[config.mk]
export PLATFORM = asap7
export DESIGN_NAME = ysyx_22050854_booth_mul_seq_flat
export DESIGN_NICKNAME = d
export VERILOG_FILES = /design/src/rtl/ysyx_22050854_booth_mul_seq_if.sv /design/src/rtl/ysyx_22050854_booth_mul_seq.sv /design/src/flat_wrapper.sv
export SDC_FILE = /design/constraint.sdc
export NUM_CORES = 1
export LEC_CHECK = 0
export BUFFER_PORTS_ARGS = -buffer_cell BUFx2_ASAP7_75t_R
export CAP_MARGIN = 20
export CELL_PAD_IN_SITES_DETAIL_PLACEMENT = 1
export CELL_PAD_IN_SITES_GLOBAL_PLACEMENT = 1
export CORE_ASPECT_RATIO = 1.5
export CORE_MARGIN = 2
export CORE_UTILIZATION = 55
export CORNER = BC
export CTS_CLUSTER_SIZE = 28
export DETAILED_ROUTE_END_ITERATION = 12
export HOLD_SLACK_MARGIN = 8.0
export PLACE_DENSITY = 0.89
export SLEW_MARGIN = 5
export SYNTH_ARGS = -nofsm -noshare
export SYNTH_HDL_FRONTEND = slang
export SYNTH_SLANG_ARGS = --single-unit
[constraint.sdc]
# times in ps, capacitances in fF
create_clock -name clk -period 949 [get_ports clk]
set_input_delay 47.45 -clock clk [delete_from_list [all_inputs] [get_ports clk]]
set_output_delay 47.45 -clock clk [all_outputs]
set_load 10 [all_outputs]
[src/rtl/ysyx_22050854_booth_mul_seq_if.sv]
// Valid/ready request and result bundle between the EXU and the Booth multiplier.
// master = EXU side, slave = multiplier side.
interface ysyx_22050854_booth_mul_seq_if;
  logic        mul_valid;
  logic        mul_ready;
  logic        flush;
  logic        mulw;
  logic [1:0]  mul_signed;
  logic [63:0] multiplicand;
  logic [63:0] multiplier;
  logic        out_valid;
  logic [63:0] result_hi;
  logic [63:0] result_lo;

  modport master (
    output mul_valid, flush, mulw, mul_signed, multiplicand, multiplier,
    input  mul_ready, out_valid, result_hi, result_lo
  );

  modport slave (
    input  mul_valid, flush, mulw, mul_signed, multiplicand, multiplier,
    output mul_ready, out_valid, result_hi, result_lo
  );
endinterface

[src/rtl/ysyx_22050854_booth_mul_seq.sv]
// Iterative radix-4 Booth multiplier, one partial product per cycle (33 iters, 17 for mulw).
// Define MUL_EARLY_EXIT_EN to finish as soon as the remaining multiplier bits are all equal.
module ysyx_22050854_booth_mul_seq (
  input  logic                              clk,
  input  logic                              rst_n,
  ysyx_22050854_booth_mul_seq_if.slave      mul_if
);

  typedef enum logic [1:0] {IDLE, BUSY, DONE} state_e;

  state_e         state_q;
  logic [131:0]   a_q, a_d, a_init;
  logic [66:0]    b_q, b_d, b_init;
  logic [127:0]   acc_q, acc_d, pp;
  logic [5:0]     cnt_q;
  logic           mulw_q;
  logic [63:0]    res_hi_q, res_lo_q;
  logic           sa, sb, carry, last;
  logic           unused_a_top;

  assign mul_if.mul_ready = (state_q == IDLE);
  assign mul_if.out_valid = (state_q == DONE) & ~mul_if.flush;
  assign mul_if.result_hi = res_hi_q;
  assign mul_if.result_lo = res_lo_q;

  // Bits above 129 only carry sign fill and shift out without ever reaching the accumulator.
  assign unused_a_top = ^a_q[131:130];

  always_comb begin
    sa = mul_if.mul_signed[1] & (mul_if.mulw ? mul_if.multiplicand[31] : mul_if.multiplicand[63]);
    sb = mul_if.mul_signed[0] & (mul_if.mulw ? mul_if.multiplier[31]   : mul_if.multiplier[63]);
    a_init = mul_if.mulw ? {{100{sa}}, mul_if.multiplicand[31:0]}
                         : {{68{sa}},  mul_if.multiplicand};
    b_init = mul_if.mulw ? {{34{sb}}, mul_if.multiplier[31:0], 1'b0}
                         : {{2{sb}},  mul_if.multiplier, 1'b0};
  end

  always_comb begin
    pp    = '0;
    carry = 1'b0;
    case (b_q[2:0])
      3'b001, 3'b010: pp = a_q[127:0];
      3'b011:         pp = {a_q[126:0], 1'b0};
      3'b100: begin
        pp    = ~{a_q[126:0], 1'b0};
        carry = 1'b1;
      end
      3'b101, 3'b110: begin
        pp    = ~a_q[127:0];
        carry = 1'b1;
      end
      default:        pp = '0;
    endcase
    acc_d = acc_q + pp + {127'd0, carry};
    a_d   = {a_q[129:0], 2'b00};
    b_d   = {{2{b_q[66]}}, b_q[66:2]};
    last  = (cnt_q == (mulw_q ? 6'd16 : 6'd32));
`ifdef MUL_EARLY_EXIT_EN
    last  = last | (b_d == '0) | (b_d == '1);
`else
`endif
  end

  always_ff @(posedge clk or negedge rst_n) begin
    if (!rst_n) begin
      state_q  <= IDLE;
      a_q      <= '0;
      b_q      <= '0;
      acc_q    <= '0;
      cnt_q    <= '0;
      mulw_q   <= 1'b0;
      res_hi_q <= '0;
      res_lo_q <= '0;
    end else begin
      case (state_q)
        IDLE: begin
          if (mul_if.mul_valid && !mul_if.flush) begin
            a_q     <= a_init;
            b_q     <= b_init;
            acc_q   <= '0;
            cnt_q   <= '0;
            mulw_q  <= mul_if.mulw;
            state_q <= BUSY;
          end
        end
        BUSY: begin
          if (mul_if.flush) begin
            state_q <= IDLE;
          end else begin
            acc_q <= acc_d;
            a_q   <= a_d;
            b_q   <= b_d;
            cnt_q <= cnt_q + 6'd1;
            if (last) begin
              state_q <= DONE;
              if (mulw_q) begin
                res_hi_q <= '0;
                res_lo_q <= {{32{acc_d[31]}}, acc_d[31:0]};
              end else begin
                res_hi_q <= acc_d[127:64];
                res_lo_q <= acc_d[63:0];
              end
            end
          end
        end
        default: state_q <= IDLE;
      endcase
    end
  end

endmodule
[src/flat_wrapper.sv]
// flat-port wrapper written by rule: the top's interface ports become plain ports
module ysyx_22050854_booth_mul_seq_flat 
  (clk, rst_n, mul_if_mul_valid, mul_if_flush, mul_if_mulw, mul_if_mul_signed, mul_if_multiplicand, mul_if_multiplier, mul_if_mul_ready, mul_if_out_valid, mul_if_result_hi, mul_if_result_lo);
  ysyx_22050854_booth_mul_seq_if mul_if_i ();
  input  logic clk;
  input  logic rst_n;
  input wire logic [$bits(mul_if_i.mul_valid)-1:0] mul_if_mul_valid;
  input wire logic [$bits(mul_if_i.flush)-1:0] mul_if_flush;
  input wire logic [$bits(mul_if_i.mulw)-1:0] mul_if_mulw;
  input wire logic [$bits(mul_if_i.mul_signed)-1:0] mul_if_mul_signed;
  input wire logic [$bits(mul_if_i.multiplicand)-1:0] mul_if_multiplicand;
  input wire logic [$bits(mul_if_i.multiplier)-1:0] mul_if_multiplier;
  output wire logic [$bits(mul_if_i.mul_ready)-1:0] mul_if_mul_ready;
  output wire logic [$bits(mul_if_i.out_valid)-1:0] mul_if_out_valid;
  output wire logic [$bits(mul_if_i.result_hi)-1:0] mul_if_result_hi;
  output wire logic [$bits(mul_if_i.result_lo)-1:0] mul_if_result_lo;
  assign mul_if_i.mul_valid = mul_if_mul_valid;
  assign mul_if_i.flush = mul_if_flush;
  assign mul_if_i.mulw = mul_if_mulw;
  assign mul_if_i.mul_signed = mul_if_mul_signed;
  assign mul_if_i.multiplicand = mul_if_multiplicand;
  assign mul_if_i.multiplier = mul_if_multiplier;
  assign mul_if_mul_ready = mul_if_i.mul_ready;
  assign mul_if_out_valid = mul_if_i.out_valid;
  assign mul_if_result_hi = mul_if_i.result_hi;
  assign mul_if_result_lo = mul_if_i.result_lo;
  ysyx_22050854_booth_mul_seq u_core (.clk(clk), .rst_n(rst_n), .mul_if(mul_if_i));
endmodule
After elaboration in Yosys (flattened, before gate mapping)
Index checks and enable logic that the tools add are counted.
{ "word_totals": {"inputBits": 135, "ramBits": 0, "latchBits": 0, "memories": 0, "out_inout_bits": 130, "elab_cells": 68, "register_bits": 460, "rom_bits": 0} }
{ "classes": {"n_reduce_logical": 12, "order_cmp": 0, "n_div": 0, "shift": 0, "n_mul": 0, "n_bitwise": 7, "n_mux": 25, "addsub": 3, "eq_ne": 12} }
{ "ops": {"columns": ["op", "n"], "rows": [
  ["$mux 128", 4],
  ["$pmux 128 s2", 2],
  ["$pmux 128 s4", 1],
  ["$not 128->128", 2],
  ["$mux 64", 3],
  ["$pmux 67 s2", 1],
  ["$add 128x1->128", 1],
  ["$add 128x128->128", 1],
  ["$mux 67", 1],
  ["$mux 66", 1],
  ["$mux 65", 1],
  ["$mux 6", 3],
  ["$pmux 6 s2", 1],
  ["$eq 3x3->1 const B", 3],
  ["$reduce_and 3->1", 3],
  ["$add 6x1->6 const B", 1],
  ["$eq 3x2->1 const B", 2],
  ["$eq 6x6->1", 1],
  ["$mux 2", 3],
  ["$pmux 2 s2", 1],
  ["$reduce_and 2->1", 2],
  ["$reduce_or 2->1", 2],
  ["$and 1x1->1", 3],
  ["$eq 3x1->1 const B", 1],
  ["12 further kinds", 15]
]} }

Depth between registers and ports, before layout
Gate-level depths: netlist (run 1).
{ "depth": {"ltp_word": 7, "depth_mapped": 23, "mapped_depth_nobuf": 18} }

Worst setup path before layout (run 1)
No wires, ideal clock.
{ "synth_path": {"kind": "register -> register", "from": "register u_core.b_q[2]", "to": "register u_core.acc_q[106]", "path_stages_with_launch": 23, "n_path_buf": 4, "arrival_time_ps": 480.2, "synth_period_minus_slack_ps": 494.9, "setup_time_ps": 14.7, "slack_ps": 454.1, "required_ps": 934.3, "path_cell_list": "DFFASRHQNx1 BUFx4f BUFx6f BUFx2 BUFx2 OR2x2 AO21x1 OA211x2 FAx1 INVx1 FAx1 INVx1 OR4x1 OAI21x1 OA31x2 OA31x2 OA222x2 AO21x1 OA211x2 OAI21x1 OR3x1 OA211x2 INVx1"} }
{ "synth_via": {"elab_chain_cells": 7, "elab_cells_between_ends": 15, "cone_classes": "add/sub: 2; eq/ne: 6; mux: 4; reduce/logical: 3"} }
{ "synth_lines": {"columns": ["item", "line_no", "rtl"], "rows": [
  ["start, declared", "ysyx_22050854_booth_mul_seq.sv:13", "logic [66:0] b_q, b_d, b_init;"],
  ["start signal, assigned", "ysyx_22050854_booth_mul_seq.sv:79", "b_q <= b_init;"],
  ["$eq 3x3->1 (tied with other cells)", "ysyx_22050854_booth_mul_seq.sv:41", "case (b_q[2:0])"],
  ["$reduce_or 2->1", "ysyx_22050854_booth_mul_seq.sv:41", null],
  ["$pmux 128 s4", "ysyx_22050854_booth_mul_seq.sv:41", null],
  ["$add 128x128->128", "ysyx_22050854_booth_mul_seq.sv:54", "acc_d = acc_q + pp + {127'd0, carry};"],
  ["$add 128x1->128 (*)", "ysyx_22050854_booth_mul_seq.sv:54", null],
  ["$mux 128 (*)", "ysyx_22050854_booth_mul_seq.sv:87", "if (mul_if.flush) begin"],
  ["$pmux 128 s2 (*)", "ysyx_22050854_booth_mul_seq.sv:75", "case (state_q)"],
  ["end signal, assigned", "ysyx_22050854_booth_mul_seq.sv:69", "acc_q <= '0;"],
  ["end signal, assigned", "ysyx_22050854_booth_mul_seq.sv:80", "acc_q <= '0;"],
  ["end signal, assigned", "ysyx_22050854_booth_mul_seq.sv:90", "acc_q <= acc_d;"],
  ["end, declared", "ysyx_22050854_booth_mul_seq.sv:14", "logic [127:0] acc_q, acc_d, pp;"]
]} }
Every way passes the cells marked *; elsewhere a longest branch is shown, timed or not. The select of a mux whose other input is x is not followed.
A chain may end at the register's enable or synchronous reset.

Worst setup path after layout (run 1)
{ "layout_path": {"from": "register u_core.b_q[2]", "to": "register u_core.acc_q[117]"} }
The elaborated chain is that of the path after synthesis.

==> results of run 1 <==
state kept, by name, indices dropped and copies added (netlist names):
register / flops
u_core.a_q: 128
u_core.acc_q: 128
u_core.b_q: 67
u_core.cnt_q: 6
u_core.mul_if.result_hi: 64
u_core.mul_if.result_lo: 64
u_core.mulw_q: 1
u_core.state_q: 2
report_power, final:
| part | switching [mW] | leakage [nW] | internal [mW] |
|---|---|---|---|
| clock | 0.299 | 10.3 | 0.283 |
| combinational | 2.64 | 334 | 2.21 |
| sequential | 0.230 | 51.9 | 0.827 |
| total | 3.17 | 396 | 3.32 |
kinds of logic (layout without fill, tap and decap cells):
family / after synthesis / after routing / share of synthesized area
adder cells (fa/ha/maj): 115 / 115 / 0.0246
AO/OA/AOI/OAI: 1633 / 1633 / 0.349
AND/OR/NAND/NOR: 1248 / 1248 / 0.186
buffers and inverters: 680 / 970 / 0.0653
XOR/XNOR: 357 / 357 / 0.0928
other: 1 / 460 / 0.0000707
flip-flops: 460 / 460 / 0.282
per-stage QoR:
stage / std cells / worst slack [ps]
2_1_floorplan: 4953 / 454
5_1_grt: 5621 / 303
4_1_cts: 5617 / 351
3_5_place_dp: 5350 / 354
3_3_place_gp: 5350 / 359
6_report: 5621 / 268
layout by cell type, fill, tap and decap left out, types with 16 or more instances in the layout:
cell and n:
AOI211x1 22, AO31x2 138, OR4x1 104, NOR3x1 31
AND3x1 137, XOR2x2 173, INVx1 395, AO22x1 37
AO221x1 152, OR2x2 132, OA211x2 165, XNOR2x2 177
TIEHIx1 460, OAI22x1 116, BUFx16f 26, AOI22x1 22
AO32x1 65, AOI21x1 121, BUFx3 19, AND4x1 31
MAJx2 113, AO21x1 314, AND2x2 125, DFFASRHQNx1 460
BUFx2 483, NAND2x1 252, OA31x2 102, BUFx6f 16
OA21x2 288, OR3x1 306, NOR2x1 83, OAI21x1 70
worst reg2reg max path, stage delays in order, from the launching register on:
cell         delay [ps]
DFFASRHQNx1          52
BUFx6f               25
BUFx6f               86
XOR2x2              189
NAND2x1              14
AND3x1               31
XNOR2x2              37
OR4x1                41
OR2x2                25
OR3x1                23
OR4x1                27
OA21x2               27
OA211x2              33
OR3x1                23
OA211x2              27
INVx2                 7
cell type report:
cell class / count / area (sq um) / area share
Tap cell: 378 / 11.0 / 0.0162
Sequential cell: 460 / 174 / 0.257
Inverter: 400 / 17.6 / 0.0259
Tie cell: 460 / 20.1 / 0.0296
Timing Repair Buffer: 524 / 40.8 / 0.0601
Multi-Input combinational cell: 3353 / 404 / 0.594
Clock inverter: 15 / 2.92 / 0.00429
Clock buffer: 31 / 8.86 / 0.0130
per-layer routing:
layer,global-route usage,wire (um)
M3,0.360,10500
M5,0.0552,1090
M4,0.0286,2160
M2,0.301,5460
M7,0.000583,6
M6,0.0000430,0
final timing paths:
path	from	slack (ps)	to
setup / recovery	u_core.b_q[2]	268	u_core.acc_q[117]
hold / removal	mul_if_multiplicand[8]	13	u_core.a_q[8]
setup reg to reg	u_core.b_q[2]	268	u_core.acc_q[117]
hold reg to reg	u_core.mul_if.result_hi[45]	38	u_core.mul_if.result_hi[45]
max in group asynchronous	rst_n	723	u_core.b_q[44]
min in group asynchronous	rst_n	18	u_core.a_q[64]
timing repair:
item / CTS / global route
setup buffers: 0 / 0
endpoints found under the hold margin: 195 / 0
setup endpoints to repair: 0 / 0
hold buffers: 221 / 0
==> summary.md, run 1 <==
| Metric | Value |
|---|---|
| TritonCTS Buffers | `25` |
| Post-synthesis sequential area ratio | `0.282` |
| Chip width | `~31 um` |
| Post-Syn Instances | `around 4,500` |
| Number of global-route vias before repair | `45,900` |
| DP Wirelength | `13,900 um` |
| Worst Tran Pin Value | `between 300 and 400 ps` |
| Via density per instance | `8.97` |
| Setup violations, final | `0` |
| Peak VDD IR | `0.00577 V` |
| Root buffer cell | `BUFx8` |
| Top cells by area, synth | `DFFASRHQNx1 (28%), AO31x2 (5.2%), OA21x2 (4.8%)` |
| Crit path largest cell delay | `between 60 and 70 ps` |
| Final Skew | `about 13 ps` |
| CTS H-tree lvls | `1` |
| Post-DRT Antenna Nets | `0` |
| DR DRC count | `0` |
| Setup TNS Final | `0 ps` |
| Clock Tree Buf Depth | `3` |
| Leakage | `396 nW` |
| Critical path cell sequence | `BUFx6f -> BUFx6f -> XOR2x2 -> NAND2x1 -> AND3x1 -> XNOR2x2 -> OR4x1 -> OR2x2 -> OR3x1 -> OR4x1 -> OA21x2 -> OA211x2 -> OR3x1 -> OA211x2 -> INVx2` |
| FF+latch count, synth | `460` |
| Die area | `roughly 1400 sq um` |
| Antenna fix cells | `0` |
| Rows | `151` |
| WL final | `approximately 19,000 um` |
| Netlist cell types | `55` |
| CTS tree | `done` |
| IO Port Bufs | `around 260` |
| Hold WS | `approximately 13 ps` |
| Die Y | `around 45 um` |
| Max-slew violation count | `120` |
| Fmax | `1.47 GHz` |
| WP data required | `a little over 1000 ps` |
| CP Buf/Inv Count | `3` |
| Rel. slew slack | `-0.245` |
| Clock Latency Late Sink | `85 ps` |
| IO Pins | `between 200 and 300` |
| Placer Congestion | `about 0.65` |
| Biggest area consumer among synthesized cells | `DFFASRHQNx1` |
| Final hold vios | `0` |
| Worst Setup Start Kind | `flip-flop` |
| Top cells by count, synth | `DFFASRHQNx1 (460), INVx1 (396), AO21x1 (314)` |
| DR iter-0 viols | `roughly 1,600` |
| Final core area utilization | `0.611` |
| Ratio of cells with drive above 1 in the final layout | `0.386` |
| Final Cell Area | `~680 sq um` |
| Core Region | `1110 sq um` |
| CP Capture Type | `flip-flop` |
| Final worst path period need | `about 700 ps` |
| Avg Cell Area, Syn | `between 0.1 and 0.15 sq um` |
| Kind of critical path | `flip-flop to flip-flop` |
| Crit-path leading delay family | `simple AND/OR/NAND/NOR gates` |
| Status | `finished with violations` |
| YS warnings | `1` |
| Tcrit/Tclk final | `0.718` |
| Synth-to-Final Area Change | `9.93%` |
| Pwr dens | `between 9000 and 10,000 nW/um^2` |
| Overall power | `~6.5 mW` |
| CP max stage cell | `XOR2x2` |
| Vias | `~50,000` |
| Grt total ovfl | `0` |
| Wire per inst | `3.43 um` |
| Ys async rst share | `1.00` |
| Mapped Area | `between 600 and 700 sq um` |
| Placed cell areas | `around 650 sq um` |
| # nets final | `5,361` |
| Critical path fanouts, max | `85` |
| Count leader, synth | `DFFASRHQNx1` |
| Register clock-pin slew on the reported worst setup and hold paths | `a little over 20 ps` |
| Worst Path Arrival | `746 ps` |
| RSZ-0062 raised after global routing | `false` |
| Ys flop type | `DFFASRHQNx1` |
| Hold/Removal Path Class | `input port to flip-flop` |
| Depth of the worst register-to-register path | `15` |
| Pre-antenna DRT Iters | `8` |
| WHS Path Cells | `6` |
| Total track usage | `0.155` |
| Violated checks | `max-slew violations` |
| Initial Util | `0.556` |
| First-pass GRT wire length | `about 28,000 um` |
| Synth top area share | `0.282` |
| Crit. path cell count | `15` |
| Max Cap Violations | `0` |
| Largest net degree at the start of global routing | `approximately 130` |
| Fillers | `around 8,100` |
| Clock Sinks | `460` |
(Power assumes the default switching activity.)
==> inputs of run 2 (changes only) <==
--- a/config.mk
+++ b/config.mk
@@ -11,12 +11,12 @@
 export CELL_PAD_IN_SITES_GLOBAL_PLACEMENT = 1
 export CORE_ASPECT_RATIO = 1.5
 export CORE_MARGIN = 2
-export CORE_UTILIZATION = 55
+export CORE_UTILIZATION = 51
 export CORNER = BC
 export CTS_CLUSTER_SIZE = 28
 export DETAILED_ROUTE_END_ITERATION = 12
 export HOLD_SLACK_MARGIN = 8.0
-export PLACE_DENSITY = 0.89
+export PLACE_DENSITY = 0.84
 export SLEW_MARGIN = 5
 export SYNTH_ARGS = -nofsm -noshare
 export SYNTH_HDL_FRONTEND = slang
==> constraint.sdc (replaced) <==
# times in ps, capacitances in fF
create_clock -name clk -period 700 [get_ports clk]
set_input_delay 35 -clock clk [delete_from_list [all_inputs] [get_ports clk]]
set_output_delay 35 -clock clk [all_outputs]
set_load 10 [all_outputs]
==> summary.md, run 2 (synthesized netlist as in run 1, its figures left out) <==
| Metric | Value |
|---|---|
| Final Non-Filler Cells | `a little under 6,000` |
| Clock Sinks | `460` |
| Rel. slew slack | `0.0894` |
| Fillers | `8,568` |
| CTS tree | `done` |
| Post-DRT Antenna Nets | `0` |
| DP Wirelength | `roughly 14,000 um` |
| TritonCTS Buffers | `24` |
| Core Region | `about 1200 sq um` |
| Number of global-route vias before repair | `between 40,000 and 50,000` |
| Hold Startpoint | `mul_if_multiplier[1]` |
| Die Y | `46.6 um` |
| Setup slack, reg-to-reg | `between 100 and 150 ps` |
| Critical R2R Launch | `u_core.b_q[1]` |
| Pwr dens | `between 10,000 and 15,000 nW/um^2` |
| First-pass GRT wire length | `28,700 um` |
| M3 wire len | `roughly 11,000 um` |
| Most frequent cells in the layout | `BUFx2 (604), DFFASRHQNx1 (460), TIEHIx1 (460)` |
| Clock Latency Late Sink | `~86 ps` |
| Worst Tran Pin Value | `roughly 290 ps` |
| Register clock-pin slew on the reported worst setup and hold paths | `between 15 and 20 ps` |
| Total track usage | `0.152` |
| Kind of critical path | `flip-flop to flip-flop` |
| IO Pins | `approximately 270` |
| Die area | `roughly 1500 sq um` |
| DR DRC count | `0` |
| Max Cap Violations | `0` |
| Tcrit/Tclk final | `0.811` |
| Placed Cells | `5,384` |
| Commonest non-fill, non-tap cell in the layout | `BUFx2` |
| Synth-to-Final Area Change | `11.4%` |
| Placer Congestion | `0.683` |
| CP Capture Type | `flip-flop` |
| Largest regs | `u_core.a_q: 128 flops, u_core.acc_q: 128 flops, u_core.b_q: 67 flops` |
| Ratio of cells with drive above 1 in the final layout | `0.401` |
| CTS H-tree lvls | `1` |
| Grt total ovfl | `0` |
| Hold/Removal Path Class | `input port to flip-flop` |
| Peak VDD IR | `0.00438 V` |
| Wl on M2 | `~5900 um` |
| Status | `completed` |
| Final Skew | `12.8 ps` |
| Final worst path period need | `about 570 ps` |
| Worst Path Arrival | `634 ps` |
| Post-CTS setup buffers | `0` |
| Via density per instance | `8.90` |
| Clock Tree Buf Depth | `3` |
| Fin worst setup slack | `approximately 130 ps` |
| Place WS | `approximately 160 ps` |
| Setup violations, final | `0` |
| # nets final | `5,495` |
| Rows | `~160` |
| Final core area utilization | `0.573` |
| Depth of the worst register-to-register path | `14` |
| RSZ-0062 raised after global routing | `false` |
| Hold WS | `about 12 ps` |
| Wire per inst | `between 3 and 4 um` |
| Routed wl M4 | `~2100 um` |
| Vias | `51,300` |
| WHS Path Cells | `6` |
| Reg2reg end | `u_core.acc_q[117]` |
| Antenna fix cells | `0` |
| Max-slew violation count | `0` |
| Hold Path End | `u_core.b_q[2]` |
| DR iter-0 viols | `around 1,500` |
| Pre-antenna DRT Iters | `4` |
| Fmax | `1.76 GHz` |
| IO Port Bufs | `about 260` |
| Setup TNS Final | `0 ps` |
| Leakage | `around 400 nW` |
| Chip width | `~32 um` |
| Root buffer cell | `BUFx8` |
| Final hold vios | `0` |
| WL final | `around 20,000 um` |
| Critical path fanouts, max | `35` |
| WP data required | `around 770 ps` |
| Initial Util | `0.514` |
| Largest net degree at the start of global routing | `roughly 110` |
| Worst Setup Start Kind | `flip-flop` |
-- run 2: cell types whose count changed in the layout (fill, tap and decap cells not counted), moves of 2 or more --
cell | previous run | this run
BUFx2 | 483 | 604
INVx5 | 6 | 2
BUFx12 | 4 | 0
CKINVDCx8 | 2 | 0
BUFx3 | 19 | 34
BUFx6f | 16 | 20
BUFx16f | 26 | 22
CKINVDCx6p67 | 1 | 3
-- run 2: how the worst max path moves through the flow --
stage / from / endpoint / slack, ps / cells past startpoint
finish: u_core.b_q[1] / u_core.acc_q[117] / 132 / 14
global route: u_core.b_q[1] / u_core.mul_if.result_hi[14] / 127 / 14
CTS: u_core.b_q[1] / u_core.mul_if.result_hi[14] / 155 / 14
detailed placement: u_core.b_q[1] / u_core.acc_q[117] / 159 / 14
global placement: u_core.b_q[1] / u_core.acc_q[117] / 163 / 14
floorplan: u_core.b_q[2] / u_core.acc_q[106] / 205 / 22
-- run 2: layer usage --
metal / track usage / part of all wire
M7: 0 / 0.00020
M4: 0.0294 / 0.11
M3: 0.352 / 0.54
M5: 0.0546 / 0.058
M2: 0.298 / 0.30
M6: 0 / 0.00030
-- run 2: final cells by class --
class,count,area [sq um],share of cell area
clock inverter,14,2.99,0.00434
timing repair buffer,659,50.4,0.0733
tap,393,11.5,0.0166
inverter,400,17.6,0.0256
sequential,460,174,0.253
multi-input combinational,3353,404,0.587
clock buffer,28,7.76,0.0113
tie,460,20.1,0.0292
-- run 2: critical path, cell delays in order, from the launching register on --
cell and delay [ps]:
DFFASRHQNx1 72, XOR2x2 76, BUFx6f 43, NAND2x1 27, AND3x2 31, XNOR2x2 35
OR4x1 42, OR2x2 24, OR3x1 23, OR4x1 27, OA21x2 26, OA211x2 33
OR3x1 21, OA211x2 27, INVx2 6
-- run 2: stage by stage --
stage | instance area, sq um | total power [mW]
after floorplan | 638 | 6.98
after global placement | 653 | 7.80
final | 689 | 8.76
after detailed placement | 653 | 7.86
after global routing | 689 | 8.94
after CTS | 688 | 8.64
-- run 2: power by group --
group | total (mW) | leakage, nW | switching (mW) | internal [mW]
registers | 1.44 | 51.9 | 0.315 | 1.12
clock network | 0.729 | 8.97 | 0.397 | 0.332
logic | 6.59 | 341 | 3.58 | 3.01
-- run 2: timing repair --
item | in CTS | in global routing
hold buffers | 340 | 0
hold endpoints to repair | 213 | 0
endpoints found under the setup margin | 0 | 0
==> inputs of run 3 (changes only) <==
--- a/config.mk
+++ b/config.mk
@@ -5,18 +5,19 @@
 export SDC_FILE = /design/constraint.sdc
 export NUM_CORES = 1
 export LEC_CHECK = 0
+export ABC_AREA = 1
 export BUFFER_PORTS_ARGS = -buffer_cell BUFx2_ASAP7_75t_R
 export CAP_MARGIN = 20
 export CELL_PAD_IN_SITES_DETAIL_PLACEMENT = 1
 export CELL_PAD_IN_SITES_GLOBAL_PLACEMENT = 1
 export CORE_ASPECT_RATIO = 1.5
 export CORE_MARGIN = 2
-export CORE_UTILIZATION = 51
+export CORE_UTILIZATION = 45
 export CORNER = BC
 export CTS_CLUSTER_SIZE = 28
 export DETAILED_ROUTE_END_ITERATION = 12
 export HOLD_SLACK_MARGIN = 8.0
-export PLACE_DENSITY = 0.84
+export PLACE_DENSITY = 0.8
 export SLEW_MARGIN = 5
 export SYNTH_ARGS = -nofsm -noshare
 export SYNTH_HDL_FRONTEND = slang
==> constraint.sdc (replaced) <==
# times in ps, capacitances in fF
create_clock -name clk -period 480 [get_ports clk]
set_input_delay 24 -clock clk [delete_from_list [all_inputs] [get_ports clk]]
set_output_delay 24 -clock clk [all_outputs]
set_load 10 [all_outputs]
==> summary.md, run 3 <==
| Metric | Value |
|---|---|
| Status | `completed` |
| Commonest non-fill, non-tap cell in the layout | `INVx1` |
| Clock Latency Late Sink | `~83 ps` |
| IO Pins | `roughly 270` |
| Register clock-pin slew on the reported worst setup and hold paths | `16 ps` |
| TritonCTS Buffers | `26` |
| Placer Congestion | `roughly 0.74` |
| DR DRC count | `0` |
| Synth top area share | `0.223` |
| Antenna fix cells | `0` |
| Max Cap Violations | `0` |
| Post-DRT Antenna Nets | `0` |
| Leakage | `between 500 and 600 nW` |
| DR iter-0 viols | `around 1,200` |
| Pwr dens | `between 15,000 and 20,000 nW/um^2` |
| Core Region | `between 1500 and 2000 sq um` |
| DP Wirelength | `24,200 um` |
| Netlist cell types | `41` |
| Count leader, synth | `INVx1` |
| Setup violations, final | `0` |
| Kind of critical path | `flip-flop to flip-flop` |
| Max-slew violation count | `0` |
| Number of global-route vias before repair | `63,100` |
| Final Skew | `~14 ps` |
| Initial Util | `0.454` |
| Placed cell areas | `834 sq um` |
| CP Capture Type | `flip-flop` |
| Top cells by count, synth | `INVx1 (1,185), NAND2x1 (1,092), OAI21x1 (1,068)` |
| Critical path fanouts, max | `20` |
| Ys flop type | `DFFASRHQNx1` |
| WP data required | `~540 ps` |
| Die Y | `roughly 55 um` |
| Peak VDD IR | `between 0.006 and 0.007 V` |
| FF+latch count, synth | `460` |
| CTS H-tree lvls | `1` |
| Avg Cell Area, Syn | `between 0.1 and 0.15 sq um` |
| Wire per inst | `about 3.5 um` |
| Overall power | `around 17 mW` |
| Worst Tran Pin Value | `around 320 ps` |
| Grt total ovfl | `0` |
| Tcrit/Tclk final | `0.998` |
| Post-synthesis sequential area ratio | `0.223` |
| Final hold vios | `0` |
| Ratio of cells with drive above 1 in the final layout | `0.198` |
| Chip width | `approximately 38 um` |
| Setup slack, reg-to-reg | `0.7 ps` |
| Worst Setup Start Kind | `flip-flop` |
| CTS tree | `done` |
| Final Cell Area | `approximately 890 sq um` |
| Vias | `around 68,000` |
| Largest net degree at the start of global routing | `about 120` |
| Root buffer cell | `BUFx16f` |
| Mapped Area | `between 700 and 800 sq um` |
| Depth of the worst register-to-register path | `20` |
| Biggest area consumer among synthesized cells | `DFFASRHQNx1` |
| Reg2reg end | `u_core.mul_if.result_hi[41]` |
| Die area | `between 2000 and 2500 sq um` |
| Pre-antenna DRT Iters | `4` |
| Via density per instance | `around 8` |
| Synth-to-Final Area Change | `13.9%` |
| # nets final | `8,179` |
| Wl on M2 | `about 7800 um` |
| M3 wire len | `~16,000 um` |
| Rows | `approximately 190` |
| Clock Sinks | `460` |
| Clock Tree Buf Depth | `3` |
| Final worst path period need | `around 480 ps` |
| Worst Path Arrival | `about 540 ps` |
| Hold/Removal Path Class | `input port to flip-flop` |
| Top cells by area, synth | `DFFASRHQNx1 (22%), OAI21x1 (16%), NAND2x1 (12%)` |
| Ys async rst share | `1.00` |
| Rel. slew slack | `0.00662` |
| Largest regs | `u_core.a_q: 128 flops, u_core.acc_q: 128 flops, u_core.b_q: 67 flops` |
| Critical R2R Launch | `u_core.b_q[0]` |
| IO Port Bufs | `between 200 and 300` |
| CP startpoint | `u_core.b_q[0]` |
| YS warnings | `1` |
| Critical Path Sink | `u_core.mul_if.result_hi[41]` |
| Post-Syn Instances | `a little under 7,000` |
| Total track usage | `0.167` |
| Most frequent cells in the layout | `INVx1 (1,180), NAND2x1 (1,070), OAI21x1 (1,068)` |
| Routed wl M4 | `2880 um` |
| First-pass GRT wire length | `between 40,000 and 50,000 um` |
| WL final | `between 30,000 and 40,000 um` |
| Fmax | `about 2.1 GHz` |
-- run 3: worst min-delay path by stage --
stage          cells after the start                     from  slack [ps]          endpoint
2_1_floorplan                      0                    rst_n           7     u_core.a_q[0]
3_3_place_gp                       1                    rst_n          35  u_core.acc_q[84]
5_1_grt                            7  mul_if_multiplicand[48]          17    u_core.a_q[48]
4_1_cts                            7  mul_if_multiplicand[49]           8    u_core.a_q[49]
3_5_place_dp                       1                    rst_n          35    u_core.a_q[84]
6_report                           6  mul_if_multiplicand[61]          20    u_core.a_q[61]
-- run 3: power breakdown --
part	leakage (nW)	total, mW	switching [mW]	internal [mW]
clock	13.4	1.39	0.616	0.771
combinational	441	13.1	9.05	4.08
sequential	53.1	2.31	0.568	1.74
total	508	16.8	10.2	6.59
-- run 3: metrics by stage --
| stage | utilization | std cells | hold WS [ps] | setup slack (ps) | TNS [ps] |
|---|---|---|---|---|---|
| 5_1_grt | 0.517 | 8531 | 16.9 | -3.42 | -39.1 |
| 6_report | 0.517 | 8531 | 19.6 | 0.722 | 0 |
| 4_1_cts | 0.513 | 8489 | 8.24 | 2.52 | 0 |
| 2_1_floorplan | - | 7264 | 7.10 | 55.5 | 0 |
| 3_5_place_dp | 0.484 | 7936 | 34.7 | -0.0786 | -0.0786 |
| 3_3_place_gp | 0.484 | 7936 | 35.0 | 7.21 | 0 |
-- run 3: critical path, stage by stage (launching register included) --
cell and delay [ps]:
DFFASRHQNx1 51, BUFx3 18, AND2x6 24, NAND2x2 11
BUFx6f 18, BUFx6f 21, NAND2x1 20, NAND2x1 16
INVx1 16, OAI21x1 14, NAND2x2 19, NOR2x1 19
NAND2x1 24, NOR2x1 25, NAND2x1 26, NOR2x1 24
NAND2x1 21, AOI21x1 14, OAI21x1 13, NAND2x1 19
OAI21x1 13
-- run 3: kinds of logic after synthesis --
| group | Yosys count | synth area share |
|---|---|---|
| buf+inv | 1534 | 0.105 |
| compound gates | 2335 | 0.337 |
| xor+xnor | 124 | 0.0254 |
| other cells | 1 | 0.0000559 |
| flops | 460 | 0.223 |
| fa+ha+maj | 5 | 0.00102 |
| simple gates | 2346 | 0.309 |
-- run 3: what timing repair did --
item                       CTS  global route
setup endpoints to repair   36           133
hold buffers               504             0
gates resized for setup      3            41
hold endpoints to repair   284             0
cloned                       0             2
setup buffers                3            39
pin swaps                    1            20
-- run 3: per-layer routing --
layer / part of all wire / up-vias / GRT usage
M3: 0.54 / 4738 / 0.387
M5: 0.10 / 20 / 0.103
M7: 0.0021 / - / 0.00272
M6: 0.00037 / 12 / 0.0000883
M4: 0.095 / 917 / 0.0302
M1: - / 23900 / -
M2: 0.26 / 38400 / 0.285
-- run 3: layout make-up --
cell class | count | area [sq um]
tie cells | 460 | 20.1
multi-input cells | 4810 | 529
fillers | 12900 | 833
well taps | 471 | 13.7
clock inverters | 14 | 1.90
flip-flops and latches | 460 | 174
inverters | 1213 | 53.7
repair buffers | 1071 | 87.0
clock buffers | 32 | 11.9
